$ cat src/rtl/pipe_reg_chain_if.sv
// rtl/pipe_reg_chain_if.sv - control, input and output bundle of the pipeline register chain
interface pipe_reg_chain_if #(
    parameter int WIDTH = 32,
    parameter int DEPTH = 2,
    parameter int CNT_W = 16
);
    logic             en;
    logic             in_valid;
    logic [WIDTH-1:0] in_data;
    logic [DEPTH-1:0] squash;
    logic [DEPTH-1:0] stage_vld;
    logic             q_valid;
    logic [WIDTH-1:0] q_data;
    logic [CNT_W-1:0] stall_cnt;

    modport master (
        output en, in_valid, in_data, squash,
        input  stage_vld, q_valid, q_data, stall_cnt
    );

    modport slave (
        input  en, in_valid, in_data, squash,
        output stage_vld, q_valid, q_data, stall_cnt
    );
endinterface

$ cat src/rtl/pipe_reg_chain.sv
// rtl/pipe_reg_chain.sv - DEPTH-stage valid/data pipeline register with stall and per-stage squash; optional stall counter under PIPE_STALL_CNT_EN
module pipe_reg_chain #(
    parameter int WIDTH = 32,
    parameter int DEPTH = 2,
    parameter int CNT_W = 16
) (
    input  logic              clk,
    input  logic              reset,
    pipe_reg_chain_if.slave   bus
);
    logic [DEPTH-1:0] vld;
    logic [WIDTH-1:0] data [DEPTH];
    logic [DEPTH-1:0] live;

    // An entry survives this edge only if it is valid and not being killed.
    assign live = vld & ~bus.squash;

    always_ff @(posedge clk) begin
        if (reset) begin
            vld <= '0;
            for (int i = 0; i < DEPTH; i++) begin
                data[i] <= '0;
            end
        end else if (bus.en) begin
            vld[0]  <= bus.in_valid;
            data[0] <= bus.in_valid ? bus.in_data : '0;
            for (int i = 1; i < DEPTH; i++) begin
                vld[i]  <= live[i-1];
                data[i] <= live[i-1] ? data[i-1] : '0;
            end
        end else begin
            // Stalled: live entries hold, squashed ones collapse to bubbles in place.
            for (int i = 0; i < DEPTH; i++) begin
                if (!live[i]) begin
                    vld[i]  <= 1'b0;
                    data[i] <= '0;
                end
            end
        end
    end

    assign bus.stage_vld = vld;
    assign bus.q_valid   = vld[DEPTH-1];
    assign bus.q_data    = data[DEPTH-1];

`ifdef PIPE_STALL_CNT_EN
    localparam logic [CNT_W-1:0] CNT_ONE = {{(CNT_W-1){1'b0}}, 1'b1};
    logic [CNT_W-1:0] cnt;

    always_ff @(posedge clk) begin
        if (reset) begin
            cnt <= '0;
        end else if (!bus.en && vld[DEPTH-1] && (cnt != {CNT_W{1'b1}})) begin
            cnt <= cnt + CNT_ONE;
        end
    end

    assign bus.stall_cnt = cnt;
`else
    assign bus.stall_cnt = '0;
`endif
endmodule

$ cat src/flat_wrapper.sv
// flat-port wrapper written by rule: the top's interface ports become plain ports
module pipe_reg_chain_flat 
#(
    parameter int WIDTH = 32,
    parameter int DEPTH = 2,
    parameter int CNT_W = 16
)
  (clk, reset, bus_en, bus_in_valid, bus_in_data, bus_squash, bus_stage_vld, bus_q_valid, bus_q_data, bus_stall_cnt);
  pipe_reg_chain_if #(.WIDTH(WIDTH), .DEPTH(DEPTH), .CNT_W(CNT_W)) bus_i ();
  input  logic clk;
  input  logic reset;
  input wire logic [$bits(bus_i.en)-1:0] bus_en;
  input wire logic [$bits(bus_i.in_valid)-1:0] bus_in_valid;
  input wire logic [$bits(bus_i.in_data)-1:0] bus_in_data;
  input wire logic [$bits(bus_i.squash)-1:0] bus_squash;
  output wire logic [$bits(bus_i.stage_vld)-1:0] bus_stage_vld;
  output wire logic [$bits(bus_i.q_valid)-1:0] bus_q_valid;
  output wire logic [$bits(bus_i.q_data)-1:0] bus_q_data;
  output wire logic [$bits(bus_i.stall_cnt)-1:0] bus_stall_cnt;
  assign bus_i.en = bus_en;
  assign bus_i.in_valid = bus_in_valid;
  assign bus_i.in_data = bus_in_data;
  assign bus_i.squash = bus_squash;
  assign bus_stage_vld = bus_i.stage_vld;
  assign bus_q_valid = bus_i.q_valid;
  assign bus_q_data = bus_i.q_data;
  assign bus_stall_cnt = bus_i.stall_cnt;
  pipe_reg_chain #(.WIDTH(WIDTH), .DEPTH(DEPTH), .CNT_W(CNT_W)) u_core (.clk(clk), .reset(reset), .bus(bus_i));
endmodule
$ cat config.mk
export PLATFORM = ihp-sg13g2
export DESIGN_NAME = pipe_reg_chain_flat
export DESIGN_NICKNAME = d
export VERILOG_FILES = /design/src/rtl/pipe_reg_chain_if.sv /design/src/rtl/pipe_reg_chain.sv /design/src/flat_wrapper.sv
export SDC_FILE = /design/constraint.sdc
export NUM_CORES = 1
export LEC_CHECK = 0
export BUFFER_PORTS_ARGS = -buffer_cell sg13g2_buf_2
export CAP_MARGIN = 20
export CELL_PAD_IN_SITES_DETAIL_PLACEMENT = 1
export CELL_PAD_IN_SITES_GLOBAL_PLACEMENT = 2
export CORE_MARGIN = 24
export CORE_UTILIZATION = 35
export DETAILED_ROUTE_END_ITERATION = 6
export PLACE_DENSITY = 0.91
export REMOVE_ABC_BUFFERS = 1
export SLEW_MARGIN = 0
export SYNTH_ARGS = -nofsm -noshare
export SYNTH_HDL_FRONTEND = slang
export SYNTH_SLANG_ARGS = --single-unit
$ cat constraint.sdc
create_clock -name clk -period 1.24 [get_ports clk]
set_input_delay 0.248 -clock clk [delete_from_list [all_inputs] [get_ports clk]]
set_output_delay 0.248 -clock clk [all_outputs]
set_load 0.01 [all_outputs]
**After elaboration in Yosys (flattened, before gate mapping)**

Memory sizes are Yosys's and may differ from the RTL's.
Index checks and enable logic that the tools add are counted.

- Register bits after elaboration: 2
- Bits in writable memories: 64
- Bits of input ports: 38
- Output and inout bits: 51
- Word-level logic and storage cells: 33
- Memories: 1

- Equality and inequality tests: 2
- Mux-type cells: 22
- Bitwise gates (word level): 6

Memories:

| memory | words | bits a word | read ports | clocked after Yosys merged registers in | wr ports | line | RTL |
|---|---|---|---|---|---|---|---|
| u_core.data | 2 | 32 | 2 | 0 | 2 | pipe_reg_chain.sv:12 | `logic [WIDTH-1:0] data [DEPTH];` |

Operator list:

| operator | number |
|---|---|
| two-way mux 32 bit | 6 |
| two-way mux 1 bit | 15 |
| inequality test 2 bit (second input constant) | 2 |
| bitwise OR 1 bit | 4 |
| AND 2 bit | 1 |
| two-way mux 2 bit | 1 |
| NOT 2 bit | 1 |

**Depth between registers and ports, before layout**

Gate-level depths: netlist of run 1.

- Word-level depth: 7
- Mapped depth: 6
- Mapped depth without buffers: 3

**Least setup slack after synthesis of run 1**

No wires, ideal clock.

- Path type: flip-flop to flip-flop
- Start: register u_core.vld[0] (netlist: u_core.bus.stage_vld[0])
- End: memory u_core.data[0][10]
- Library setup time: 0.117 ns
- Data arrival time: 0.732 ns
- Data required time: 1.123 ns
- Path slack: 0.391 ns
- Stages on the path, launching flop included: 7
- Path buffers: 3
- Cell sequence: dfrbpq_1 nor2b_2 buf_8 and2_1 buf_8 buf_16 a21o_1

RTL lines:

| element | line | RTL |
|---|---|---|
| from (decl) | pipe_reg_chain.sv:11 | `logic [DEPTH-1:0] vld;` |
| from (signal assigned) | pipe_reg_chain.sv:25 | `vld[0] <= bus.in_valid;` |
| from (signal, indexed assignment) | pipe_reg_chain.sv:28 | `vld[i] <= live[i-1];` |
| to (decl) | pipe_reg_chain.sv:12 |  |

==> results of run 1 <==
## cell families after synthesis
family	share of synthesized area, %
and+or+nand+nor	10.9
other	0.260
AOI/OAI and AO/OA	12.5
buffers and inverters	18.5
DFF	57.9
## registers in the layout (all words and copies together) (netlist names)
signal / flops
u_core.data: 64
u_core.bus.stage_vld: 2
## cells in the mapped netlist (all sizes together)
cell type	count
tielo	1
nor2	33
nand2	2
o21ai	32
or4	1
tiehi	1
buf	69
inv	65
nand3b	1
and2	1
dfrbpq	66
nand3	32
nor2b	2
nand2b	1
a21o	32
## through the flow
stage                     instance area (um2)  setup TNS [ns]  power (uW)  hold WS, ns  setup slack (ns)
after floorplan                          5490           -4.35        3030        0.266           -0.0882
after global placement                   6370               0        3100        0.271             0.101
after detailed placement                 6370               0        3100        0.280            0.0804
after CTS                                6840               0        4730        0.123             0.143
after global routing                     6840               0        4870        0.111            0.0142
final                                    6840               0        4710        0.133             0.145
## final cells by class
| type | count | area share [%] |
|---|---|---|
| flip-flops and latches | 66 | 47.3 |
| inverters | 65 | 5.17 |
| multi-input cells | 137 | 19.1 |
| clock buffers | 17 | 5.73 |
| tie cells | 82 | 8.70 |
| repair buffers | 97 | 12.9 |
| clock inverters | 14 | 1.11 |
## worst max-delay path, cell delays in order, from the launching register on
cell      delay (ns)
dfrbpq_1        0.18
nor2b_2         0.19
buf_2           0.18
buf_1           0.21
nand3_1         0.12
o21ai_1         0.06
## final timing paths
path,startpoint,end
setup / recovery,u_core.bus.stage_vld[0],u_core.data[0][45]
hold reg to reg,u_core.data[0][12],u_core.data[0][44]
setup reg to reg,u_core.bus.stage_vld[0],u_core.data[0][45]
hold / removal,bus_in_data[26],u_core.data[0][26]
## metal layers
layer / up-vias / global-route usage [%] / routed length, um
Metal1: 1239 / - / -
Metal2: 950 / 13.0 / 6140
Metal3: 4 / 8.40 / 5000
Metal4: 0 / 0 / 14
Metal5: - / 0 / 0
## placed cells by master (no fill, tap or decap)
cell,netlist,layout
buf_1,56,19
o21ai_1,32,32
nand3b_1,1,1
or4_1,1,1
dfrbpq_1,66,66
and2_1,1,1
inv_1,65,79
nand2b_1,1,1
buf_4,3,2
nor2_1,33,33
nand2_1,2,2
a21o_1,32,32
nor2b_1,1,1
nand3_1,32,32
nor2b_2,1,1
tiehi,1,66
buf_2,5,75
buf_8,2,18
tielo,1,16
## power breakdown
part	internal (uW)	switching [uW]	total [uW]
logic	58.7	94.9	154
clock network	1010	628	1630
registers	2920	9.50	2920
==> out/metrics.csv, run 1 <==
metric;value;unit
status;finished, violations left;
violations;max-fanout violations;
period_share;88.3;%
synth_top_cell_area_share;57.9;%
rows;32;
seq_area;0.00323;mm2
portBuffers;72;
drcViolationCount;0;
die-area;0.0304;mm2
p_leak;0.511;uW
reg2reg_depth;5;
relSlewSlack;92.0;%
grt_pass1_vias;2604;
grt_overflow;0;
syn_avg_cell_area;16.5;um2
fin_skew;0.00254;ns
area_growth;22.4;%
final_hold_viol_count;0;
postSynthCellCount;339;
reg2reg_slack;0.14;ns
critPathKind;reg -> reg;
seq_area_frac_synth;57.9;%
clock_latency;0.33;ns
ys_ff_latch;66;
fp.dieW;174;um
core_region_area;0.0153;mm2
cp.arrival;1.29;ns
cts_tree;done;
synthTopCellsByArea;dfrbpq_1, buf_1, a21o_1, inv_1, nand3_1;
h-tree-depth;4;
final_cell_count_no_fill;478;
worstPathRequired;1.43;ns
max-vdd-ir-drop;7.75;mV
period_needed;1.10;ns
finalSetupViolCount;0;
fin_nets;504;
clk_pin_slew;0.03;ns
hpwl;8930;um
crit_path_end_kind;register;
cts_buffers;17;
holdPathStages;4;
yosysWarningCount;1;
postCtsSetupRepairBufs;0;
rsz0062_at_grt;false;
first_pass_iters;4;
multi_input_area;0.00131;mm2
ctsResizeCount;0;
maxCapViolCount;0;
dp_cells;447;
diodes;0;
p_per_area;689;mW/mm2
grt_pass1_wl;17600;um
cts.hold.buffers_added;0;
antenna_found_initial;0;
ios;89;
grt_use_total;5.22;%
routed_wirelength;11200;um
detailroute.via_count;2193;
root_buffer;buf_4;
vias_per_cell;4.59;
taps;0;
tightest_slew;0.200;ns
gp_congestion;0.539;
hp-class;in -> reg;
drt-initial-drc-count;72;
synthesis.area;0.00559;mm2
fmax;913;MHz
nFillCells;1115;
drive_gt1_share;20.1;%
cp_max_fo;8;
slew_viol_final;0;
yosysUniqueCellTypes;20;
drv_fanout;1;
grt_max_degree;17;
yosysTopAreaCell;dfrbpq_1;
ant_nets;0;
fp.dieH;174;um
initial_utilization;36.6;%
start_kind;register;
clockBufferDepth;2;
wire_per_inst;23.3;um
clock-sinks;66;
utilization;44.8;%
Power figures use the tool's default switching activity.
==> run 2: changes to the inputs <==
--- a/config.mk
+++ b/config.mk
@@ -5,12 +5,14 @@
 export SDC_FILE = /design/constraint.sdc
 export NUM_CORES = 1
 export LEC_CHECK = 0
+export ABC_AREA = 1
 export BUFFER_PORTS_ARGS = -buffer_cell sg13g2_buf_2
 export CAP_MARGIN = 20
 export CELL_PAD_IN_SITES_DETAIL_PLACEMENT = 1
 export CELL_PAD_IN_SITES_GLOBAL_PLACEMENT = 2
 export CORE_MARGIN = 24
 export CORE_UTILIZATION = 35
+export CTS_CLUSTER_DIAMETER = 50
 export DETAILED_ROUTE_END_ITERATION = 6
 export PLACE_DENSITY = 0.91
 export REMOVE_ABC_BUFFERS = 1
==> constraint.sdc (replaced) <==
create_clock -name clk -period 1.33 [get_ports clk]
set_input_delay 0.266 -clock clk [delete_from_list [all_inputs] [get_ports clk]]
set_output_delay 0.266 -clock clk [all_outputs]
set_load 0.01 [all_outputs]
==> run 2 against run 1 <==
Effect of this change:
- the run still ends with max-fanout violations unresolved
- worst hold slack worse by 0.039 ns
- synthesized cell count is 2.1% higher
- critical path type unchanged
- cell area rose by 3.0%
- sequential share of layout area decreased by 1.4 points
- core utilization down 0.55 points
- die area up 2.0%
- first-iteration DRC count is 9.7% higher
- clock-buffer cell count did not move
- clock skew grew 0.0016 ns
- maximum frequency up 13%
- sequential cell count unchanged
- wire length rose by 9.8%
==> out/metrics.csv, run 2 <==
metric;value;unit
clk_pin_slew;0.03;ns
top_register;u_core.data;
fp.dieH;176;um
crit_path_top_delay_cell;dfrbpq_1;
ant_nets;0;
drive_gt1_share;22.1;%
fp.dieW;176;um
clockBufferDepth;2;
fmax;1030;MHz
crit_path_end_kind;register;
nFillCells;1154;
routed_wirelength;12300;um
critPathKind;reg -> reg;
portBuffers;72;
largest_register_ffs;64;
yosys-top-cells-count;nand2_1, nand3_1, dfrbpq_1;
hpwl;9900;um
p_leak;0.541;uW
postSynthCellCount;346;
seq_area;0.00323;mm2
vias_per_cell;4.84;
final_hold_viol_count;0;
start_kind;register;
period_needed;0.973;ns
period_share;73.1;%
cts_buffers;17;
ctsResizeCount;0;
dp_cells;467;
cts.hold.buffers_added;0;
detailroute.via_count;2411;
grt_pass1_vias;2632;
synthesis.area;0.00574;mm2
slew_viol_final;0;
rows;33;
syn_avg_cell_area;16.6;um2
diodes;0;
area_growth;22.6;%
tns;0;ns
drt-initial-drc-count;79;
relSlewSlack;91.6;%
taps;0;
grt_max_degree;17;
yosysWarningCount;1;
gp_congestion;0.533;
grt_overflow;0;
yosys_most_used_dff;dfrbpq_1;
cts_tree;done;
tightest_slew;0.211;ns
hp-class;in -> reg;
p_per_area;628;mW/mm2
multi_input_area;0.00167;mm2
status;finished, violations left;
finalSetupViolCount;0;
yosysUniqueCellTypes;14;
wire_per_inst;24.6;um
seq_area_frac_synth;56.3;%
violations;max-fanout violations;
ys_ff_latch;66;
yosysTopAreaCell;dfrbpq_1;
root_buffer;buf_4;
grt_pass1_wl;18400;um
drv_fanout;1;
clock_latency;0.34;ns
grt_use_total;5.48;%
core_region_area;0.0159;mm2
final_cell_mix;nand2_1, nand3_1, buf_2;
max-vdd-ir-drop;7.13;mV
worstPathCellList;inv_1 > nor2_2 > buf_8 > buf_1 > nand3_1 > nand2_1;
postCtsSetupRepairBufs;0;
synth_top_cell_area_share;56.3;%
fin_skew;0.00413;ns
critPathMaxStageDelay;0.19;ns
mostFrequentLayoutCell;nand2_1;
first_pass_iters;4;
drcViolationCount;0;
initial_utilization;36.1;%
worstPathRequired;1.55;ns
cp.arrival;1.19;ns
clock-sinks;66;
h-tree-depth;4;
die-area;0.0310;mm2
maxCapViolCount;0;
antenna_found_initial;0;
final_cell_count_no_fill;498;
rsz0062_at_grt;false;
synthTopCellsByArea;dfrbpq_1, nand3_1, nand2_1, buf_8, buf_1;
fin_nets;524;
synth.most_common_cell;nand2_1;
cp_max_fo;8;
ios;89;
-- run 2: final cells by class --
cell class	instances	area share [%]
timing repair buffer	113	15.0
inverter	3	0.258
sequential	66	45.9
multi-input combinational	203	23.7
clock buffer	17	5.56
tie	82	8.45
clock inverter	14	1.08
-- run 2: worst max-delay path: cells and delay by family (launching register included) --
family | cells | cell delay, ns
AND/OR/NAND/NOR | 3 | 0.34
buffers and inverters | 3 | 0.31
flip-flops | 1 | 0.19
-- run 2: cells by family (layout without fill, tap and decap cells) --
logic type,count (synthesis),after routing,synth area share [%]
simple gates,203,203,29.1
buf+inv,75,147,14.4
flops,66,66,56.3
other cells,2,82,0.253
-- run 2: path summary, 6_finish.rpt --
kind         slack [ns]  cells past startpoint                    start                  to
max                0.36                      6  u_core.bus.stage_vld[0]  u_core.data[0][12]
min                0.09                      3          bus_in_data[24]  u_core.data[0][24]
max reg2reg        0.36                      6  u_core.bus.stage_vld[0]  u_core.data[0][12]
min reg2reg        0.29                      2       u_core.data[0][24]  u_core.data[0][24]
-- run 2: per-layer routing --
layer,wire (um),vias up,global-route usage [%]
Metal1,-,1341,-
Metal2,6880,1062,14.0
Metal4,18,0,0
Metal5,0,-,0
Metal3,5360,8,8.59
-- run 2: where the power goes --
group          internal, uW  switching [uW]  total, uW
Clock                   938             583       1520
Sequential             2720            9.23       2730
Combinational          64.1             110        174
-- run 2: metrics by stage --
| step | total power (uW) | worst slack, ns | cell area, um2 | hold WS [ns] | util [%] |
|---|---|---|---|---|---|
| 3_5_place_dp | 2920 | 0.238 | 6580 | 0.282 | 41.3 |
| 2_1_floorplan | 2820 | 0.0629 | 5520 | 0.273 | - |
| 3_3_place_gp | 2920 | 0.258 | 6580 | 0.275 | 41.3 |
| 4_1_cts | 4450 | 0.332 | 7050 | 0.0873 | 44.2 |
| 5_1_grt | 4570 | 0.252 | 7050 | 0.0578 | 44.2 |
| 6_report | 4420 | 0.357 | 7050 | 0.0947 | 44.2 |
==> run 3: changes to the inputs <==
--- a/config.mk
+++ b/config.mk
@@ -11,10 +11,10 @@
 export CELL_PAD_IN_SITES_DETAIL_PLACEMENT = 1
 export CELL_PAD_IN_SITES_GLOBAL_PLACEMENT = 2
 export CORE_MARGIN = 24
-export CORE_UTILIZATION = 35
+export CORE_UTILIZATION = 34
 export CTS_CLUSTER_DIAMETER = 50
 export DETAILED_ROUTE_END_ITERATION = 6
-export PLACE_DENSITY = 0.91
+export PLACE_DENSITY = 0.89
 export REMOVE_ABC_BUFFERS = 1
 export SLEW_MARGIN = 0
 export SYNTH_ARGS = -nofsm -noshare
==> constraint.sdc (replaced) <==
create_clock -name clk -period 0.9 [get_ports clk]
set_input_delay 0.18 -clock clk [delete_from_list [all_inputs] [get_ports clk]]
set_output_delay 0.18 -clock clk [all_outputs]
set_load 0.01 [all_outputs]
==> run 3 against run 2 <==
Effect of this change:
- the flow still finishes with violations (max-fanout violations)
- largest power group unchanged
- highest routed layer unchanged
- global-route usage is essentially flat
- cell count is 4.8% higher
- sequential share of layout area fell by 3.3 points
- clock power rose by 47%
==> out/metrics.csv, run 3 (synthesized netlist as in run 2, its figures left out) <==
metric;value;unit
fin_nets;548;
cp.arrival;0.67;ns
cts_buffers;17;
maxCapViolCount;0;
p_per_area;870;mW/mm2
clk_pin_slew;0.03;ns
tns;0;ns
wire_per_inst;23.9;um
ant_nets;0;
metal3WireLength;4710;um
switchingPower;1040;uW
first_pass_iters;4;
hpwl;10000;um
antenna_found_initial;0;
fmax;1170;MHz
area_growth;32.3;%
violations;max-fanout violations;
final_cell_count_no_fill;522;
combPwrFrac;5.1;%
intPower;5570;uW
tightest_slew;0.190;ns
grt_pass1_wl;18900;um
grt_use_total;5.49;%
fp.dieH;178;um
largest_register_ffs;64;
dp_cells;475;
fp.dieW;178;um
drcViolationCount;0;
grt_overflow;0;
status;finished, violations left;
slew_viol_final;0;
mostFrequentLayoutCell;nand2_1;
period_needed;0.852;ns
critPathKind;reg -> out;
final_cell_mix;nand2_1, nand3_1, buf_2;
taps;0;
clock_latency;0.33;ns
period_share;94.7;%
grt_pass1_vias;2711;
cp_max_fo;2;
top_layer;Metal4;
detailroute.via_count;2420;
relSlewSlack;92.4;%
hp-class;in -> reg;
routed_wirelength;12500;um
grt_max_degree;17;
core_region_area;0.0162;mm2
clockPowerShare;33.9;%
clockBufferDepth;2;
drive_gt1_share;24.5;%
diodes;0;
finalSetupViolCount;0;
crit_path_end_kind;output port;
drt-initial-drc-count;102;
switching_share;15.8;%
start_kind;register;
clock-sinks;66;
route.metal4.wl;64;um
p_leak;0.534;uW
h-tree-depth;4;
max-vdd-ir-drop;13.0;mV
root_buffer;buf_4;
utilization;47.0;%
rows;33;
p_seq_share;61.0;%
top_register;u_core.data;
vias_per_cell;4.64;
gp_congestion;0.524;
final_hold_viol_count;0;
initial_utilization;35.5;%
cts_tree;done;
ios;89;
fin_skew;0.00431;ns
drv_fanout;1;
portBuffers;72;
metal2Wirelength;7720;um
die-area;0.0317;mm2
worstPathRequired;0.72;ns
==> run 3: path summary, 6_finish.rpt <==
path                                 from                  to  slack [ns]  depth (start not counted)
setup reg to reg  u_core.bus.stage_vld[0]  u_core.data[0][62]        0.07                          7
hold / removal            bus_in_data[18]  u_core.data[0][18]        0.02                          3
setup / recovery  u_core.bus.stage_vld[0]    bus_stage_vld[0]        0.05                          2
hold reg to reg        u_core.data[0][14]  u_core.data[0][46]        0.29                          2
==> run 3: layout make-up <==
class | instances | area, um2
fillers | 1136 | 8570
clock inverters | 14 | 76.2
clock buffers | 17 | 392
inverters | 3 | 18.1
repair buffers | 137 | 1610
flip-flops and latches | 66 | 3230
multi-input cells | 203 | 1670
tie cells | 82 | 595
==> run 3: what timing repair did <==
item,4_1_cts,5_1_grt
endpoints found under the setup margin,1,23
pin swaps,1,2
resized for setup,1,9
setup buffers,1,4
hold buffers,1,10
hold endpoints to repair,1,10
==> run 3: through the flow <==
| step | total power (uW) | hold slack, ns | worst slack [ns] | instance area (um2) |
|---|---|---|---|---|
| floorplan | 4170 | 0.273 | -0.281 | 5520 |
| global placement | 4340 | 0.276 | 0.0144 | 6810 |
| detailed placement | 4350 | 0.281 | -0.0471 | 6810 |
| CTS | 6610 | 0.0000626 | 0.0172 | 7330 |
| global route | 6850 | 0.000921 | -0.0136 | 7600 |
| finish | 6610 | 0.0173 | 0.0481 | 7600 |
==> run 3: metal layers <==
metal / track usage (%) / vias to the layer above
Metal3: 7.68 / 13
Metal2: 15.1 / 1011
Metal4: 0 / 0
Metal1: - / 1396
Metal5: 0 / -
==> run 3: critical path, cell delays in order, from the launching register on <==
cell and delay, ns:
dfrbpq_1 0.18, buf_1 0.07, buf_2 0.09
==> run 3: power groups by stage <==
| stage | sequential (uW) | clock [uW] | combinational (uW) |
|---|---|---|---|
| floorplan | 4070 | 0 | 103 |
| global placement | 4070 | 0 | 275 |
| detailed placement | 4070 | 0 | 283 |
| CTS | 4030 | 2300 | 288 |
| finish | 4030 | 2240 | 336 |
| global route | 4030 | 2450 | 373 |
